File: src/rtl/infer_result_scorer_if.sv
// -----------------------------------------------------------------------------
// infer_result_scorer_if
// Bundles the scorer's streaming signals.
//   label_in / label_push         : label from the label FIFO (one per frame)
//   neuron_voltages / output_valid: per-class voltage beat {idx[3:0], volt[V_W-1:0]}
//   result_data / result_valid /
//   result_ready                  : result word handshake toward the result FIFO
// Modports:
//   master : the side that produces beats/labels and consumes result words
//   slave  : the scorer
// -----------------------------------------------------------------------------
interface infer_result_scorer_if #(
  parameter int V_W = 10
);
  logic [3:0]     label_in;
  logic           label_push;
  logic [V_W+3:0] neuron_voltages;
  logic           output_valid;
  logic [7:0]     result_data;
  logic           result_valid;
  logic           result_ready;

  modport master (
    output label_in,
    output label_push,
    output neuron_voltages,
    output output_valid,
    output result_ready,
    input  result_data,
    input  result_valid
  );

  modport slave (
    input  label_in,
    input  label_push,
    input  neuron_voltages,
    input  output_valid,
    input  result_ready,
    output result_data,
    output result_valid
  );
endinterface

File: src/rtl/infer_result_scorer.sv
// -----------------------------------------------------------------------------
// infer_result_scorer
// Consumes the per-class voltage burst from the SNN core, finds the argmax
// class, scores it against the queued label and presents one result word per
// frame over a valid/ready handshake. Keeps frame/correct counters and sticky
// error flags.
// Ports:
//   clk           : core clock
//   resetn        : asynchronous active-low reset
//   bus           : infer_result_scorer_if.slave (labels, voltage beats, result word)
//   clr_stats     : synchronous clear of counters and err_flags
//   correct_count : frames whose guess matched the label
//   frame_count   : frames completed (dropped result words included)
//   err_flags     : sticky {overrun, no_label, short_frame, seq_err}
// -----------------------------------------------------------------------------
module infer_result_scorer #(
  parameter int NUM_CLASSES = 10,
  parameter int V_W         = 10,
  parameter int LQ_DEPTH    = 4
) (
  input  logic                  clk,
  input  logic                  resetn,
  infer_result_scorer_if.slave  bus,
  input  logic                  clr_stats,
  output logic [31:0]           correct_count,
  output logic [31:0]           frame_count,
  output logic [3:0]            err_flags
);

  localparam int          LQ_AW    = (LQ_DEPTH > 1) ? $clog2(LQ_DEPTH) : 1;
  localparam logic [3:0]  LAST_IDX = 4'(NUM_CLASSES - 1);
  localparam logic [LQ_AW:0] LQ_FULL = (LQ_AW + 1)'(LQ_DEPTH);
  // Most negative representable voltage: running max starts here.
  localparam logic [V_W-1:0] V_MIN = {1'b1, {(V_W-1){1'b0}}};

  typedef enum logic [1:0] {
    ST_IDLE  = 2'd0,
    ST_ACCUM = 2'd1,
    ST_EMIT  = 2'd2
  } state_t;

  state_t             state_r;
  logic               acc_busy_r;   // a frame is in progress while a word waits in EMIT
  logic [3:0]         cnt_r;
  logic [V_W-1:0]     max_r;
  logic [3:0]         guess_r;
  logic [7:0]         result_data_r;
  logic               result_valid_r;

  logic [3:0]         lq_mem_r [LQ_DEPTH];
  logic [LQ_AW-1:0]   lq_wr_r;
  logic [LQ_AW-1:0]   lq_rd_r;
  logic [LQ_AW:0]     lq_cnt_r;

  logic [31:0]        correct_count_r;
  logic [31:0]        frame_count_r;
  logic [3:0]         err_r;

  logic [V_W-1:0]     voltage_s;
  logic [3:0]         idx_s;
  logic               acc_busy_s;
  logic [3:0]         cur_cnt_s;
  logic [V_W-1:0]     base_max_s;
  logic [3:0]         base_guess_s;
  logic [V_W-1:0]     new_max_s;
  logic [3:0]         new_guess_s;
  logic               seq_bad_s;
  logic               frame_done_s;
  logic               cont_s;
  logic               short_s;
  logic               lq_empty_s;
  logic               lq_full_s;
  logic               pop_s;
  logic               push_ok_s;
  logic               lost_s;
  logic [3:0]         head_label_s;
  logic               correct_s;
  logic               hs_s;
  logic               load_s;
  logic               overrun_s;
  logic               no_label_s;

  // Beat decode, running-argmax update and frame/queue event decode.
  always_comb begin
    voltage_s    = bus.neuron_voltages[V_W-1:0];
    idx_s        = bus.neuron_voltages[V_W+3:V_W];

    case (state_r)
      ST_ACCUM: acc_busy_s = 1'b1;
      ST_EMIT:  acc_busy_s = acc_busy_r;
      ST_IDLE:  acc_busy_s = 1'b0;
      default:  acc_busy_s = 1'b0;
    endcase

    // A beat with no frame in progress is beat 0 and starts from the reset max.
    if (acc_busy_s) begin
      cur_cnt_s    = cnt_r;
      base_max_s   = max_r;
      base_guess_s = guess_r;
    end else begin
      cur_cnt_s    = 4'd0;
      base_max_s   = V_MIN;
      base_guess_s = 4'd0;
    end

    // Strictly greater keeps the lowest index on ties.
    if ($signed(voltage_s) > $signed(base_max_s)) begin
      new_max_s   = voltage_s;
      new_guess_s = cur_cnt_s;
    end else begin
      new_max_s   = base_max_s;
      new_guess_s = base_guess_s;
    end

    seq_bad_s    = bus.output_valid && (idx_s != cur_cnt_s);
    frame_done_s = bus.output_valid && (cur_cnt_s == LAST_IDX);
    cont_s       = bus.output_valid && !frame_done_s;
    short_s      = acc_busy_s && !bus.output_valid;

    lq_empty_s   = (lq_cnt_r == '0);
    lq_full_s    = (lq_cnt_r == LQ_FULL);
    pop_s        = frame_done_s && !lq_empty_s;
    // A push into a full queue is still accepted when a pop frees a slot the same cycle.
    push_ok_s    = bus.label_push && (!lq_full_s || pop_s);
    lost_s       = bus.label_push && lq_full_s && !pop_s;
    head_label_s = lq_mem_r[lq_rd_r];
    correct_s    = pop_s && (head_label_s == new_guess_s);

    hs_s         = result_valid_r && bus.result_ready;
    // The new word replaces the old one only if the old one leaves this cycle.
    load_s       = frame_done_s && (!result_valid_r || hs_s);
    overrun_s    = frame_done_s && result_valid_r && !hs_s;
    no_label_s   = (frame_done_s && lq_empty_s) || lost_s;
  end

  // Scorer FSM with argmax accumulator and registered result word.
  always_ff @(posedge clk or negedge resetn) begin
    if (!resetn) begin
      state_r        <= ST_IDLE;
      acc_busy_r     <= 1'b0;
      cnt_r          <= 4'd0;
      max_r          <= V_MIN;
      guess_r        <= 4'd0;
      result_data_r  <= 8'd0;
      result_valid_r <= 1'b0;
    end else begin
      case (state_r)
        ST_IDLE, ST_ACCUM: begin
          if (load_s) begin
            state_r <= ST_EMIT;
          end else if (cont_s) begin
            state_r <= ST_ACCUM;
          end else begin
            state_r <= ST_IDLE;
          end
        end
        ST_EMIT: begin
          if (load_s || (result_valid_r && !hs_s)) begin
            state_r <= ST_EMIT;
          end else if (cont_s) begin
            state_r <= ST_ACCUM;
          end else begin
            state_r <= ST_IDLE;
          end
        end
        default: state_r <= ST_IDLE;
      endcase

      acc_busy_r <= cont_s;
      if (cont_s) begin
        cnt_r   <= cur_cnt_s + 4'd1;
        max_r   <= new_max_s;
        guess_r <= new_guess_s;
      end else begin
        cnt_r   <= 4'd0;
        max_r   <= V_MIN;
        guess_r <= 4'd0;
      end

      if (load_s) begin
        result_data_r  <= {correct_s, 3'b000, new_guess_s};
        result_valid_r <= 1'b1;
      end else if (hs_s) begin
        result_valid_r <= 1'b0;
      end else begin
        result_valid_r <= result_valid_r;
      end
    end
  end

  // Label queue: circular buffer, pointers wrap modulo LQ_DEPTH.
  always_ff @(posedge clk or negedge resetn) begin
    if (!resetn) begin
      for (int i = 0; i < LQ_DEPTH; i++) begin
        lq_mem_r[i] <= 4'd0;
      end
      lq_wr_r  <= '0;
      lq_rd_r  <= '0;
      lq_cnt_r <= '0;
    end else begin
      if (push_ok_s) begin
        lq_mem_r[lq_wr_r] <= bus.label_in;
        lq_wr_r           <= lq_wr_r + 1'b1;
      end
      if (pop_s) begin
        lq_rd_r <= lq_rd_r + 1'b1;
      end
      case ({push_ok_s, pop_s})
        2'b10:   lq_cnt_r <= lq_cnt_r + 1'b1;
        2'b01:   lq_cnt_r <= lq_cnt_r - 1'b1;
        default: lq_cnt_r <= lq_cnt_r;
      endcase
    end
  end

  // Accuracy counters and sticky error flags; clear beats a same-cycle update.
  always_ff @(posedge clk or negedge resetn) begin
    if (!resetn) begin
      correct_count_r <= 32'd0;
      frame_count_r   <= 32'd0;
      err_r           <= 4'd0;
    end else if (clr_stats) begin
      correct_count_r <= 32'd0;
      frame_count_r   <= 32'd0;
      err_r           <= 4'd0;
    end else begin
      if (frame_done_s) begin
        frame_count_r   <= frame_count_r + 32'd1;
        correct_count_r <= correct_count_r + {31'd0, correct_s};
      end
      err_r <= err_r | {overrun_s, no_label_s, short_s, seq_bad_s};
    end
  end

  assign bus.result_data  = result_data_r;
  assign bus.result_valid = result_valid_r;
  assign correct_count    = correct_count_r;
  assign frame_count      = frame_count_r;
  assign err_flags        = err_r;

endmodule

File: src/flat_wrapper.sv
// flat-port wrapper written by rule: the top's interface ports become plain ports
module infer_result_scorer_flat 
#(
  parameter int NUM_CLASSES = 10,
  parameter int V_W         = 10,
  parameter int LQ_DEPTH    = 4
)
  (clk, resetn, clr_stats, correct_count, frame_count, err_flags, bus_label_in, bus_label_push, bus_neuron_voltages, bus_output_valid, bus_result_ready, bus_result_data, bus_result_valid);
  infer_result_scorer_if #(.V_W(V_W)) bus_i ();
  input  logic clk;
  input  logic resetn;
  input  logic clr_stats;
  output logic [31:0] correct_count;
  output logic [31:0] frame_count;
  output logic [3:0] err_flags;
  input wire logic [$bits(bus_i.label_in)-1:0] bus_label_in;
  input wire logic [$bits(bus_i.label_push)-1:0] bus_label_push;
  input wire logic [$bits(bus_i.neuron_voltages)-1:0] bus_neuron_voltages;
  input wire logic [$bits(bus_i.output_valid)-1:0] bus_output_valid;
  input wire logic [$bits(bus_i.result_ready)-1:0] bus_result_ready;
  output wire logic [$bits(bus_i.result_data)-1:0] bus_result_data;
  output wire logic [$bits(bus_i.result_valid)-1:0] bus_result_valid;
  assign bus_i.label_in = bus_label_in;
  assign bus_i.label_push = bus_label_push;
  assign bus_i.neuron_voltages = bus_neuron_voltages;
  assign bus_i.output_valid = bus_output_valid;
  assign bus_i.result_ready = bus_result_ready;
  assign bus_result_data = bus_i.result_data;
  assign bus_result_valid = bus_i.result_valid;
  infer_result_scorer #(.NUM_CLASSES(NUM_CLASSES), .V_W(V_W), .LQ_DEPTH(LQ_DEPTH)) u_core (.clk(clk), .resetn(resetn), .bus(bus_i), .clr_stats(clr_stats), .correct_count(correct_count), .frame_count(frame_count), .err_flags(err_flags));
endmodule
File: config.mk
export PLATFORM = ihp-sg13g2
export DESIGN_NAME = infer_result_scorer_flat
export DESIGN_NICKNAME = d
export VERILOG_FILES = /design/src/rtl/infer_result_scorer_if.sv /design/src/rtl/infer_result_scorer.sv /design/src/flat_wrapper.sv
export SDC_FILE = /design/constraint.sdc
export NUM_CORES = 1
export LEC_CHECK = 0
export BUFFER_PORTS_ARGS = -buffer_cell sg13g2_buf_2
export CAP_MARGIN = 20
export CORE_ASPECT_RATIO = 0.7
export CORE_MARGIN = 20
export CORE_UTILIZATION = 62
export CTS_CLUSTER_DIAMETER = 30
export DETAILED_ROUTE_END_ITERATION = 10
export PLACE_DENSITY_LB_ADDON = 0.08
export SETUP_SLACK_MARGIN = 0.5
export SYNTH_ARGS = -nofsm -noshare
export SYNTH_HDL_FRONTEND = slang
export SYNTH_SLANG_ARGS = --single-unit
File: constraint.sdc
create_clock -name clk -period 6.1 [get_ports clk]
set_clock_uncertainty 0.15 [all_clocks]
set_input_delay 0.61 -clock clk [delete_from_list [all_inputs] [get_ports clk]]
set_output_delay 0.61 -clock clk [all_outputs]
set_load 0.05 [all_outputs]
==> summary.json, run 1 <==
{
  "timing.final.setup_violations": 0,
  "initial_utilization": 0.656,
  "worstPathBufferInverterCount": 3,
  "tap-cell-count": 0,
  "maxClockFrequency_mhz": 302,
  "globalRouteTotalUtil": 0.100,
  "drt-wirelength-per-cell_um": 27.8,
  "synth.lib_cells_used.distinct": 37,
  "flow.area_growth_from_synthesis_pct": 19.5,
  "violations": "max-fanout violations",
  "cts_buf_count": 49,
  "ctsHoldBuffers": 0,
  "port-buffer-count": 97,
  "vias_in_the_first_global_route": 5631,
  "yosysWarningCount": 1,
  "synth_simple_gate_area_share": 0.231,
  "synth-compound-area-share": 0.0839,
  "synth-xor-area-share": 0.0626,
  "final-seq-area_sq_um": 5780,
  "pwr_cell_area_nw_per_um2": 176,
  "syn_area_per_cell_sq_um": 17.1,
  "hold_path_class": "reg -> reg",
  "synth.area.mux_share": 0.0742,
  "slew_headroom": 0.786,
  "layout.core_utilization": 0.784,
  "tritoncts": "built",
  "place_inst": 794,
  "metal2_length_mm": 12.5,
  "postRouteWirelength_mm": 23.7,
  "n_fill_cell": 731,
  "crit_path_max_delay_cell_type": "sg13g2_a221oi_1",
  "numClockSinks": 118,
  "clockBufferDepth": 3,
  "firstDrtPassIters": 4,
  "share_of_the_cycle_needed_by_the_critical_path_after_routing": 0.543,
  "result_of_the_run": "finished with violations",
  "timing.max_cap.violations": 0,
  "hold_violations": 0,
  "grt_pass1_wl_mm": 37.5,
  "main_combinational_cell_family_by_area_after_synthesis": "simple AND/OR/NAND/NOR gates",
  "metal3WireLength_mm": 10.7,
  "report.final.slew_viol_count": 0,
  "worst-slew-pin-transition_ns": 0.537,
  "timing.critical_path.arrival_ns": 3.39,
  "route.antenna.remaining_nets": 0,
  "crit_path_cell_trace": "nand3b_1 -> nand2_2 -> buf_1 -> o21ai_1 -> a22oi_1 -> nor4_1 -> a221oi_1 -> mux2_1 -> a221oi_1 -> buf_1 -> buf_1 -> nand3_1 -> a21oi_1",
  "grt.overflow.total": 0,
  "vdd_ir_drop_max_mv": 3.27,
  "gp_routability_congestion": 0.536,
  "critPathRequiredTime_ns": 6.18,
  "endpoint_kind": "flip-flop",
  "multi_input_area_sq_um": 5340,
  "floorplan.core_area_sq_um": 18000,
  "post_route_cells_drive_above_1_share": 0.183,
  "die-width_um": 205,
  "final_stage_net_count": 869,
  "metal4_length_um": 448,
  "cp_top_family": "compound AO/OA/AOI/OAI gates",
  "clock_latency_ns": 0.37,
  "max_fanout_violation_count": 1,
  "vias": 5399,
  "finalSetupTns_ns": 0,
  "p_leak_nw": 351,
  "worstPathMaxFanout": 8,
  "finalNonFillerCells": 853,
  "clock_transition_at_the_registers_of_the_reported_paths_ns": 0.02,
  "synth_top_flop_cell": "sg13g2_dfrbpq_1",
  "setup_repair_after_global_routing_missed_its_margin": "false",
  "worst_stage_delay_on_the_critical_path_ns": 0.47,
  "timing_worst_setup_path_type": "reg -> reg",
  "fp.dieH_um": 156,
  "final_period_minus_worst_setup_slack_ns": 3.31,
  "vias_per_cell": 6.33,
  "drt_iter0_drc": 303,
  "design.portCount": 101,
  "synth_seq_cells": 118,
  "htree_levels": 5,
  "maximum_number_of_pins_on_one_net_before_global_route_repair": 17,
  "antenna_diode_count": 0,
  "syn-instance-count": 693,
  "postCtsResizedCells": 0,
  "clock-root-buffer": "sg13g2_buf_8",
  "fp.dieArea_sq_um": 31900,
  "worstSetupStartpointType": "flip-flop",
  "postCtsSetupBuffers": 0,
  "hpwl_mm": 17.6,
  "number_of_antenna_violations_at_the_first_check_in_global_routing": 0,
  "sequential_to_total_area_share_from_yosys_stat": 0.489,
  "netlist_area_sq_um": 11800,
  "route.detailed.drc": 0,
  "core.rowCount": 29,
  "critical_path.most_common_cell": "sg13g2_buf_1"
}
==> cells in the final DEF, fill, tap and decap left out, types with 2 or more instances in the layout <==
| cell | n |
|---|---|
| sg13g2_dfrbpq_1 | 118 |
| sg13g2_buf_2 | 97 |
| sg13g2_nor2_1 | 79 |
| sg13g2_buf_1 | 53 |
| sg13g2_nand2_1 | 50 |
| sg13g2_inv_1 | 42 |
| sg13g2_a21oi_1 | 40 |
| sg13g2_mux2_1 | 40 |
| sg13g2_nand3_1 | 36 |
| sg13g2_buf_8 | 33 |
| sg13g2_xnor2_1 | 28 |
| sg13g2_o21ai_1 | 25 |
| sg13g2_nor2b_1 | 24 |
| sg13g2_xor2_1 | 23 |
| sg13g2_nand2b_1 | 16 |
| sg13g2_and2_1 | 16 |
| sg13g2_buf_16 | 16 |
| sg13g2_nand4_1 | 15 |
| sg13g2_and4_1 | 14 |
| sg13g2_and3_1 | 14 |
| sg13g2_a21o_1 | 14 |
| sg13g2_nand3b_1 | 12 |
| sg13g2_a221oi_1 | 10 |
| sg13g2_nor3_1 | 8 |
| sg13g2_a22oi_1 | 6 |
| sg13g2_nor4_1 | 4 |
| sg13g2_mux4_1 | 4 |
| sg13g2_nand2_2 | 3 |
| sg13g2_tielo | 3 |
| sg13g2_or2_1 | 2 |
| sg13g2_and3_2 | 2 |
==> metal layers <==
metal	vias up	part of all wire	GRT usage
Metal3	123	0.45	0.161
Metal1	2769	-	-
Metal4	5	0.019	0
Metal2	2502	0.53	0.250
Metal5	-	0.0012	0
==> through the flow <==
stage	instance area, sq um	hold WS [ns]	worst slack [ns]	power (W)
after global routing	14100	0.174	2.49	0.00256
after CTS	14100	0.148	2.83	0.00249
final	14100	0.150	2.79	0.00249
after global placement	12600	0.139	3.00	0.00139
after detailed placement	12600	0.140	2.82	0.00140
after floorplan	11800	0.136	3.67	0.00135
==> synthesized netlist by cell type (all sizes together), types with 4 or more instances <==
| cell type | count | share of area |
|---|---|---|
| dfrbpq | 118 | 0.49 |
| nor2 | 80 | 0.049 |
| nand2 | 53 | 0.033 |
| buf | 51 | 0.045 |
| a21oi | 41 | 0.032 |
| mux2 | 40 | 0.061 |
| nand3 | 36 | 0.028 |
| inv | 32 | 0.015 |
| xnor2 | 28 | 0.034 |
| o21ai | 25 | 0.019 |
| nor2b | 24 | 0.018 |
| xor2 | 23 | 0.028 |
| and2 | 17 | 0.013 |
| nand2b | 17 | 0.013 |
| and3 | 16 | 0.017 |
| nand4 | 15 | 0.014 |
| a21o | 14 | 0.015 |
| and4 | 14 | 0.017 |
| nand3b | 12 | 0.013 |
| a221oi | 10 | 0.012 |
| nor3 | 8 | 0.0061 |
| a22oi | 6 | 0.0055 |
| nor4 | 5 | 0.0055 |
| mux4 | 4 | 0.013 |
==> state kept, by name, indices dropped and copies added (netlist names) <==
name	cells
u_core.acc_busy_r	1
u_core.guess_r	4
u_core.bus.result_valid	1
u_core.err_flags	4
u_core.cnt_r	4
u_core.state_r	2
u_core.frame_count	32
u_core.lq_mem_r	16
u_core.lq_cnt_r	3
u_core.lq_rd_r	2
u_core.max_r	10
u_core.bus.result_data	5
u_core.correct_count	32
u_core.lq_wr_r	2
==> logic make-up after synthesis <==
logic type | Yosys count
muxes | 44
buffers and inverters | 83
xor gates and xnor gates | 51
AOI/OAI and AO/OA | 96
DFF | 118
and+or+nand+nor | 300
other | 1
==> cell type report <==
cell class | count | area share
inverter | 32 | 0.0123
sequential | 118 | 0.409
timing repair buffer | 150 | 0.0894
clock inverter | 10 | 0.00385
multi-input combinational | 491 | 0.378
clock buffer | 49 | 0.106
tie | 3 | 0.00154
==> power breakdown <==
part           internal [W]  total [W]  switching [W]
Sequential          0.00115    0.00120      0.0000429
Combinational     0.0000993   0.000208       0.000108
Clock              0.000780    0.00109       0.000308
Total               0.00203    0.00249       0.000460
==> worst reg2reg max path: stages, from the launching register on <==
cell and delay (ns):
sg13g2_dfrbpq_1 0.25, sg13g2_nand3b_1 0.29, sg13g2_nand2_2 0.14, sg13g2_buf_1 0.20, sg13g2_o21ai_1 0.09, sg13g2_a22oi_1 0.11, sg13g2_nor4_1 0.09, sg13g2_a221oi_1 0.47
sg13g2_mux2_1 0.33, sg13g2_a221oi_1 0.40, sg13g2_buf_1 0.24, sg13g2_buf_1 0.20, sg13g2_nand3_1 0.12, sg13g2_a21oi_1 0.09
==> path summary, 6_finish.rpt <==
kind	start	end	slack, ns	cells after the start
min in group asynchronous	resetn	u_core.frame_count[13]	0.33	1
hold reg to reg	u_core.bus.result_data[7]	u_core.bus.result_data[7]	0.15	2
max in group asynchronous	resetn	u_core.correct_count[8]	4.41	6
hold / removal	u_core.bus.result_data[7]	u_core.bus.result_data[7]	0.15	2
setup reg to reg	u_core.state_r[1]	u_core.correct_count[19]	2.79	13
setup / recovery	u_core.state_r[1]	u_core.correct_count[19]	2.79	13
Note: power is estimated with default switching activity, not from simulation.
==> run 2, diff against run 1 <==
--- a/config.mk
+++ b/config.mk
@@ -9,7 +9,7 @@
 export CAP_MARGIN = 20
 export CORE_ASPECT_RATIO = 0.7
 export CORE_MARGIN = 20
-export CORE_UTILIZATION = 62
+export CORE_UTILIZATION = 58
 export CTS_CLUSTER_DIAMETER = 30
 export DETAILED_ROUTE_END_ITERATION = 10
 export PLACE_DENSITY_LB_ADDON = 0.08
==> constraint.sdc (replaced) <==
create_clock -name clk -period 3.06 [get_ports clk]
set_clock_uncertainty 0.15 [all_clocks]
set_input_delay 0.306 -clock clk [delete_from_list [all_inputs] [get_ports clk]]
set_output_delay 0.306 -clock clk [all_outputs]
set_load 0.05 [all_outputs]
==> summary.json, run 2 (synthesis gave the netlist of run 1 again) <==
{
  "finalSetupTns_ns": 0,
  "htree_levels": 5,
  "share_of_the_cycle_needed_by_the_critical_path_after_routing": 0.793,
  "final_period_minus_worst_setup_slack_ns": 2.43,
  "n_fill_cell": 819,
  "hpwl_mm": 17.8,
  "grt_pass1_wl_mm": 36.8,
  "p_leak_nw": 412,
  "drt-wirelength-per-cell_um": 26.5,
  "initial_utilization": 0.612,
  "metal2_length_mm": 12.2,
  "vias_per_cell": 6.18,
  "tritoncts": "built",
  "result_of_the_run": "finished with violations",
  "grt.overflow.total": 0,
  "vias": 5437,
  "postRouteWirelength_mm": 23.3,
  "port-buffer-count": 97,
  "tap-cell-count": 0,
  "clockBufferDepth": 3,
  "clock_latency_ns": 0.36,
  "timing_worst_setup_path_type": "reg -> reg",
  "antenna_diode_count": 0,
  "hold_violations": 0,
  "layout_common_cells": "sg13g2_dfrbpq_1, sg13g2_buf_2, sg13g2_nor2_1, sg13g2_buf_1, sg13g2_nand2_1",
  "clock_transition_at_the_registers_of_the_reported_paths_ns": 0.02,
  "design.portCount": 101,
  "maxClockFrequency_mhz": 412,
  "metal4_length_um": 496,
  "cts_buf_count": 49,
  "violations": "max-fanout violations",
  "route.antenna.remaining_nets": 0,
  "flow.area_growth_from_synthesis_pct": 22.6,
  "place_inst": 797,
  "report.final.slew_viol_count": 0,
  "fp.dieH_um": 160,
  "endpoint_kind": "flip-flop",
  "route.detailed.drc": 0,
  "pwr_cell_area_nw_per_um2": 342,
  "vdd_ir_drop_max_mv": 6.81,
  "worstSetupStartpointType": "flip-flop",
  "floorplan.core_area_sq_um": 19300,
  "setup_repair_after_global_routing_missed_its_margin": "false",
  "core.rowCount": 30,
  "hold_path_class": "in -> reg",
  "worstPathMaxFanout": 8,
  "timing.final.setup_violations": 0,
  "final_stage_net_count": 896,
  "firstDrtPassIters": 5,
  "post_route_cells_drive_above_1_share": 0.194,
  "most_frequent_standard_cell_in_the_layout_excluding_fill_and_tap_cells": "sg13g2_dfrbpq_1",
  "vias_in_the_first_global_route": 5621,
  "timing.max_cap.violations": 0,
  "die-width_um": 211,
  "globalRouteTotalUtil": 0.0916,
  "worst-slew-pin-transition_ns": 0.423,
  "drt_iter0_drc": 250,
  "timing.critical_path.arrival_ns": 2.51,
  "metal3WireLength_mm": 10.7,
  "critPathRequiredTime_ns": 3.14,
  "numClockSinks": 118,
  "fp.dieArea_sq_um": 33600,
  "finalNonFillerCells": 880,
  "number_of_antenna_violations_at_the_first_check_in_global_routing": 0,
  "gp_routability_congestion": 0.532,
  "clock-root-buffer": "sg13g2_buf_8",
  "slew_headroom": 0.831,
  "max_fanout_violation_count": 1,
  "fin_ws_ns": 0.632,
  "maximum_number_of_pins_on_one_net_before_global_route_repair": 17,
  "dp_slack_ns": 0.430
}
## run 2: cell types whose count changed in the layout (fill, tap and decap cells not counted), sizes merged
| cell | before | now |
|---|---|---|
| buf | 199 | 213 |
| dlygate4sd3 | 0 | 13 |
## run 2: worst paths after layout
kind                                        start                        to  slack [ns]  cells after the start
hold reg to reg               u_core.err_flags[1]       u_core.err_flags[1]        0.14                      2
hold / removal             bus_neuron_voltages[6]           u_core.max_r[6]        0.02                      3
setup / recovery                u_core.state_r[1]  u_core.correct_count[24]        0.63                     13
max in group asynchronous                  resetn        u_core.lq_mem_r[1]        1.84                      5
setup reg to reg                u_core.state_r[1]  u_core.correct_count[24]        0.63                     13
min in group asynchronous                  resetn         u_core.guess_r[2]        0.20                      2
## run 2: layout make-up
cell class                 count  area (sq um)  share of cell area
sequential                   118          5780               0.399
clock inverter                10          54.4             0.00375
inverter                      32           174              0.0120
multi-input combinational    491          5360               0.370
timing repair buffer         177          1610               0.111
clock buffer                  49          1500               0.104
tie                            3          21.8             0.00150
## run 2: per-layer routing
| metal | global-route usage | vias to the layer above | part of all wire |
|---|---|---|---|
| Metal5 | 0 | - | 0 |
| Metal4 | 0 | 0 | 0.021 |
| Metal3 | 0.153 | 81 | 0.46 |
| Metal2 | 0.221 | 2540 | 0.52 |
| Metal1 | - | 2816 | - |
## run 2: power breakdown
group          internal, W  switching [W]  total [W]
sequential         0.00230      0.0000779    0.00238
clock              0.00156       0.000610    0.00217
combinational     0.000209       0.000207   0.000416
total              0.00406       0.000895    0.00496
## run 2: what timing repair did
action,CTS,global route
setup buffers,0,11
pin swaps,0,3
hold buffers,13,0
hold endpoints to repair,20,0
resized for setup,3,14
setup endpoints to repair,10,29
## run 2: stage by stage
| stage | hold slack, ns | cell area, sq um | power, W | util |
|---|---|---|---|---|
| 6_report | 0.0244 | 14500 | 0.00496 | 0.751 |
| 2_1_floorplan | 0.136 | 11800 | 0.00268 | - |
| 5_1_grt | 0.00376 | 14500 | 0.00509 | 0.751 |
| 4_1_cts | 0.00727 | 14400 | 0.00496 | 0.744 |
| 3_3_place_gp | 0.129 | 12600 | 0.00277 | 0.652 |
| 3_5_place_dp | 0.129 | 12600 | 0.00279 | 0.652 |
## run 2: worst max-delay path, cell delays in order (launching register included)
cell             delay (ns)
sg13g2_dfrbpq_1        0.24
sg13g2_nand3b_1        0.15
sg13g2_buf_2           0.14
sg13g2_and2_2          0.13
sg13g2_o21ai_1         0.13
sg13g2_a21oi_2         0.09
sg13g2_and4_1          0.10
sg13g2_a221oi_1        0.22
sg13g2_mux2_2          0.26
sg13g2_a221oi_1        0.18
sg13g2_buf_2           0.16
sg13g2_buf_4           0.13
sg13g2_nand3_1         0.12
sg13g2_a21oi_1         0.10
==> run 3, diff against run 2 <==
--- a/config.mk
+++ b/config.mk
@@ -5,11 +5,12 @@
 export SDC_FILE = /design/constraint.sdc
 export NUM_CORES = 1
 export LEC_CHECK = 0
+export ABC_AREA = 1
 export BUFFER_PORTS_ARGS = -buffer_cell sg13g2_buf_2
 export CAP_MARGIN = 20
 export CORE_ASPECT_RATIO = 0.7
 export CORE_MARGIN = 20
-export CORE_UTILIZATION = 58
+export CORE_UTILIZATION = 51
 export CTS_CLUSTER_DIAMETER = 30
 export DETAILED_ROUTE_END_ITERATION = 10
 export PLACE_DENSITY_LB_ADDON = 0.08
==> constraint.sdc (replaced) <==
create_clock -name clk -period 2 [get_ports clk]
set_clock_uncertainty 0.15 [all_clocks]
set_input_delay 0.2 -clock clk [delete_from_list [all_inputs] [get_ports clk]]
set_output_delay 0.2 -clock clk [all_outputs]
set_load 0.05 [all_outputs]
==> summary.json, run 3 <==
{
  "synth_area_leaders": "sg13g2_dfrbpq_1, sg13g2_nand2_1, sg13g2_nor2_1",
  "fin_ws_ns": -0.911,
  "endpoint_kind": "flip-flop",
  "worst_stage_delay_on_the_critical_path_ns": 0.19,
  "route.detailed.drc": 0,
  "hold_depth": 4,
  "power_frac_seq": 0.459,
  "fp.dieArea_sq_um": 34600,
  "max_fanout_violation_count": 1,
  "final_period_minus_worst_setup_slack_ns": 2.91,
  "p_leak_nw": 351,
  "cts_buf_count": 49,
  "place_inst": 975,
  "setup.reg_to_reg.worst_slack_ns": -0.91,
  "synth_seq_cells": 118,
  "timing.final.setup_violations": 84,
  "yosysWarningCount": 1,
  "number_of_antenna_violations_at_the_first_check_in_global_routing": 0,
  "tritoncts": "built",
  "most_frequent_standard_cell_in_the_layout_excluding_fill_and_tap_cells": "sg13g2_buf_1",
  "hold_path_class": "in -> reg",
  "worstPathBufferInverterCount": 9,
  "sequential_to_total_area_share_from_yosys_stat": 0.535,
  "numClockSinks": 118,
  "layout_common_cells": "sg13g2_buf_1, sg13g2_buf_2, sg13g2_dfrbpq_1, sg13g2_inv_1, sg13g2_nand2_1",
  "finalNonFillerCells": 1272,
  "synth_top_flop_cell": "sg13g2_dfrbpq_1",
  "vias_in_the_first_global_route": 6898,
  "drt_iter0_drc": 655,
  "maximum_number_of_pins_on_one_net_before_global_route_repair": 17,
  "fp.dieH_um": 162,
  "result_of_the_run": "finished with violations",
  "post-route-cell-area_sq_um": 17800,
  "clock-root-buffer": "sg13g2_buf_8",
  "violations": "max-fanout violations, negative setup slack",
  "report.final.slew_viol_count": 0,
  "n_fill_cell": 608,
  "slew_headroom": 0.876,
  "clock_latency_ns": 0.37,
  "post_route_cells_drive_above_1_share": 0.371,
  "drt-wirelength-per-cell_um": 27.9,
  "die-width_um": 214,
  "worstPathMaxFanout": 6,
  "comb_power_share": 0.107,
  "routed.top_layer": "Metal5",
  "design.portCount": 101,
  "cp_top_family": "simple AND/OR/NAND/NOR gates",
  "syn_area_per_cell_sq_um": 15.0,
  "worstSetupStartpointType": "flip-flop",
  "firstDrtPassIters": 5,
  "tap-cell-count": 0,
  "worstHoldStart": "bus_neuron_voltages[13]",
  "clockBufferDepth": 3,
  "final_stage_net_count": 1287,
  "vias": 7636,
  "post_dp_cell_area_sq_um": 12900,
  "metal3WireLength_mm": 13.5,
  "pwr_cell_area_nw_per_um2": 443,
  "timing_worst_setup_path_type": "reg -> reg",
  "core.rowCount": 31,
  "gp_routability_congestion": 0.505,
  "hpwl_mm": 18.3,
  "clock_transition_at_the_registers_of_the_reported_paths_ns": 0.02,
  "r2r_startpoint": "u_core.state_r[1]",
  "power.internal_w": 0.00625,
  "vias_per_cell": 6.00,
  "crit_path_max_delay_cell_type": "sg13g2_dfrbpq_2",
  "timing.critical_path.arrival_ns": 3.00,
  "net_switching_fraction_of_the_power": 0.206,
  "htree_levels": 5,
  "vdd_ir_drop_max_mv": 9.47,
  "synth_top_area_share": 0.535,
  "syn-instance-count": 721,
  "maxClockFrequency_mhz": 343,
  "metal2_length_mm": 18.5,
  "holdPathEnd": "u_core.err_flags[0]",
  "metal4_length_mm": 3.38,
  "postRouteWirelength_mm": 35.4,
  "most_common_cell_in_the_synthesized_netlist": "sg13g2_dfrbpq_1",
  "area_leader_netlist": "sg13g2_dfrbpq_1",
  "grt.overflow.total": 0,
  "share_of_the_cycle_needed_by_the_critical_path_after_routing": 1.46,
  "floorplan.core_area_sq_um": 20400,
  "critPathRequiredTime_ns": 2.09,
  "initial_utilization": 0.531,
  "relative_contribution_of_the_clock_network_to_total_power": 0.434,
  "timing.max_cap.violations": 0,
  "port-buffer-count": 97,
  "synth.lib_cells_used.distinct": 28,
  "worst_r2r_endpoint": "u_core.correct_count[25]",
  "antenna_diode_count": 0,
  "route.antenna.remaining_nets": 0,
  "netlist_area_sq_um": 10800,
  "p_switching_w": 0.00162,
  "hold_violations": 0,
  "globalRouteTotalUtil": 0.117,
  "grt_pass1_wl_mm": 47.0,
  "reg2reg_depth": 29,
  "setup_repair_after_global_routing_missed_its_margin": "true",
  "flow.area_growth_from_synthesis_pct": 64.4,
  "yosys-top-cells-count": "sg13g2_dfrbpq_1, sg13g2_nand2_1, sg13g2_inv_1",
  "worst-slew-pin-transition_ns": 0.311,
  "critical_path.most_common_cell": "sg13g2_nand2_2"
}
-- run 3: cell types whose count changed in the layout (fill, tap and decap cells not counted), sizes merged, moves of 13 or more --
cell   before  now
buf       213  540
inv        42  113
nand2      53  124
nor3        8   60
mux2       40    0
nor2       80  105
xor2       23    1
xnor2      28   11
o21ai      25   41
and4       14    0
and2       17    4
-- run 3: final cells by class --
| cell class | instances | area [sq um] | share of cell area |
|---|---|---|---|
| sequential | 118 | 5800 | 0.326 |
| multi-input combinational | 479 | 4910 | 0.276 |
| timing repair buffer | 509 | 4810 | 0.271 |
| clock buffer | 50 | 1510 | 0.0850 |
| inverter | 103 | 677 | 0.0381 |
| clock inverter | 10 | 54.4 | 0.00306 |
| tie | 3 | 21.8 | 0.00122 |
-- run 3: per-stage QoR --
stage          power [W]  setup TNS (ns)   util  worst slack [ns]  hold WS, ns
4_1_cts          0.00763          -23.82  0.813            -0.495      0.00663
3_5_place_dp     0.00420          -16.74  0.633            -0.559        0.132
2_1_floorplan    0.00398           -9.53      -            -0.487        0.118
3_3_place_gp     0.00416          -12.19  0.633            -0.438        0.128
5_1_grt          0.00808          -60.28  0.873             -1.05       0.0311
6_report         0.00788          -47.83  0.873            -0.911       0.0148
-- run 3: worst max path at each step --
stage                 startpoint  cells after the start                  endpoint  slack, ns
2_1_floorplan  u_core.state_r[1]                     24  u_core.correct_count[31]      -0.49
6_report       u_core.state_r[1]                     29  u_core.correct_count[25]      -0.91
5_1_grt        u_core.acc_busy_r                     30  u_core.correct_count[25]      -1.05
3_5_place_dp   u_core.state_r[0]                     30  u_core.correct_count[15]      -0.56
4_1_cts        u_core.state_r[1]                     31  u_core.correct_count[15]      -0.50
3_3_place_gp   u_core.state_r[0]                     29  u_core.correct_count[15]      -0.44
-- run 3: tightest hold or removal path, cell delays in order --
cell and delay (ns):
sg13g2_buf_2 0.06, sg13g2_xnor2_1 0.07, sg13g2_o21ai_1 0.11, sg13g2_a21oi_1 0.06
-- run 3: metal layers --
metal	up-vias	track usage
Metal4	15	0.00528
Metal2	3601	0.311
Metal3	516	0.168
Metal1	3504	-
Metal5	-	0
-- run 3: power by group through the flow --
stage                     combinational, W  sequential (W)  clock (W)
after floorplan                   0.000376         0.00360          0
after global placement            0.000553         0.00361          0
after detailed placement          0.000583         0.00362          0
after CTS                         0.000680         0.00360    0.00335
after global routing              0.000912         0.00363    0.00354
final                             0.000844         0.00361    0.00342
-- run 3: cells by family (layout without fill, tap and decap cells) --
kind of cell | count (synthesis) | after routing | share of synthesized area
AOI/OAI and AO/OA | 83 | 83 | 0.0711
xor gates and xnor gates | 12 | 12 | 0.0161
buffers and inverters | 123 | 672 | 0.0740
DFF | 118 | 118 | 0.535
other | 1 | 3 | 0.000671
and+or+nand+nor | 384 | 384 | 0.304
-- run 3: what timing repair did --
action / in CTS / in global routing
hold endpoints to repair: 38 / 0
setup buffers: 167 / 51
pin swaps: 36 / 63
resized for setup: 125 / 152
endpoints found under the setup margin: 114 / 116
hold buffers: 19 / 0
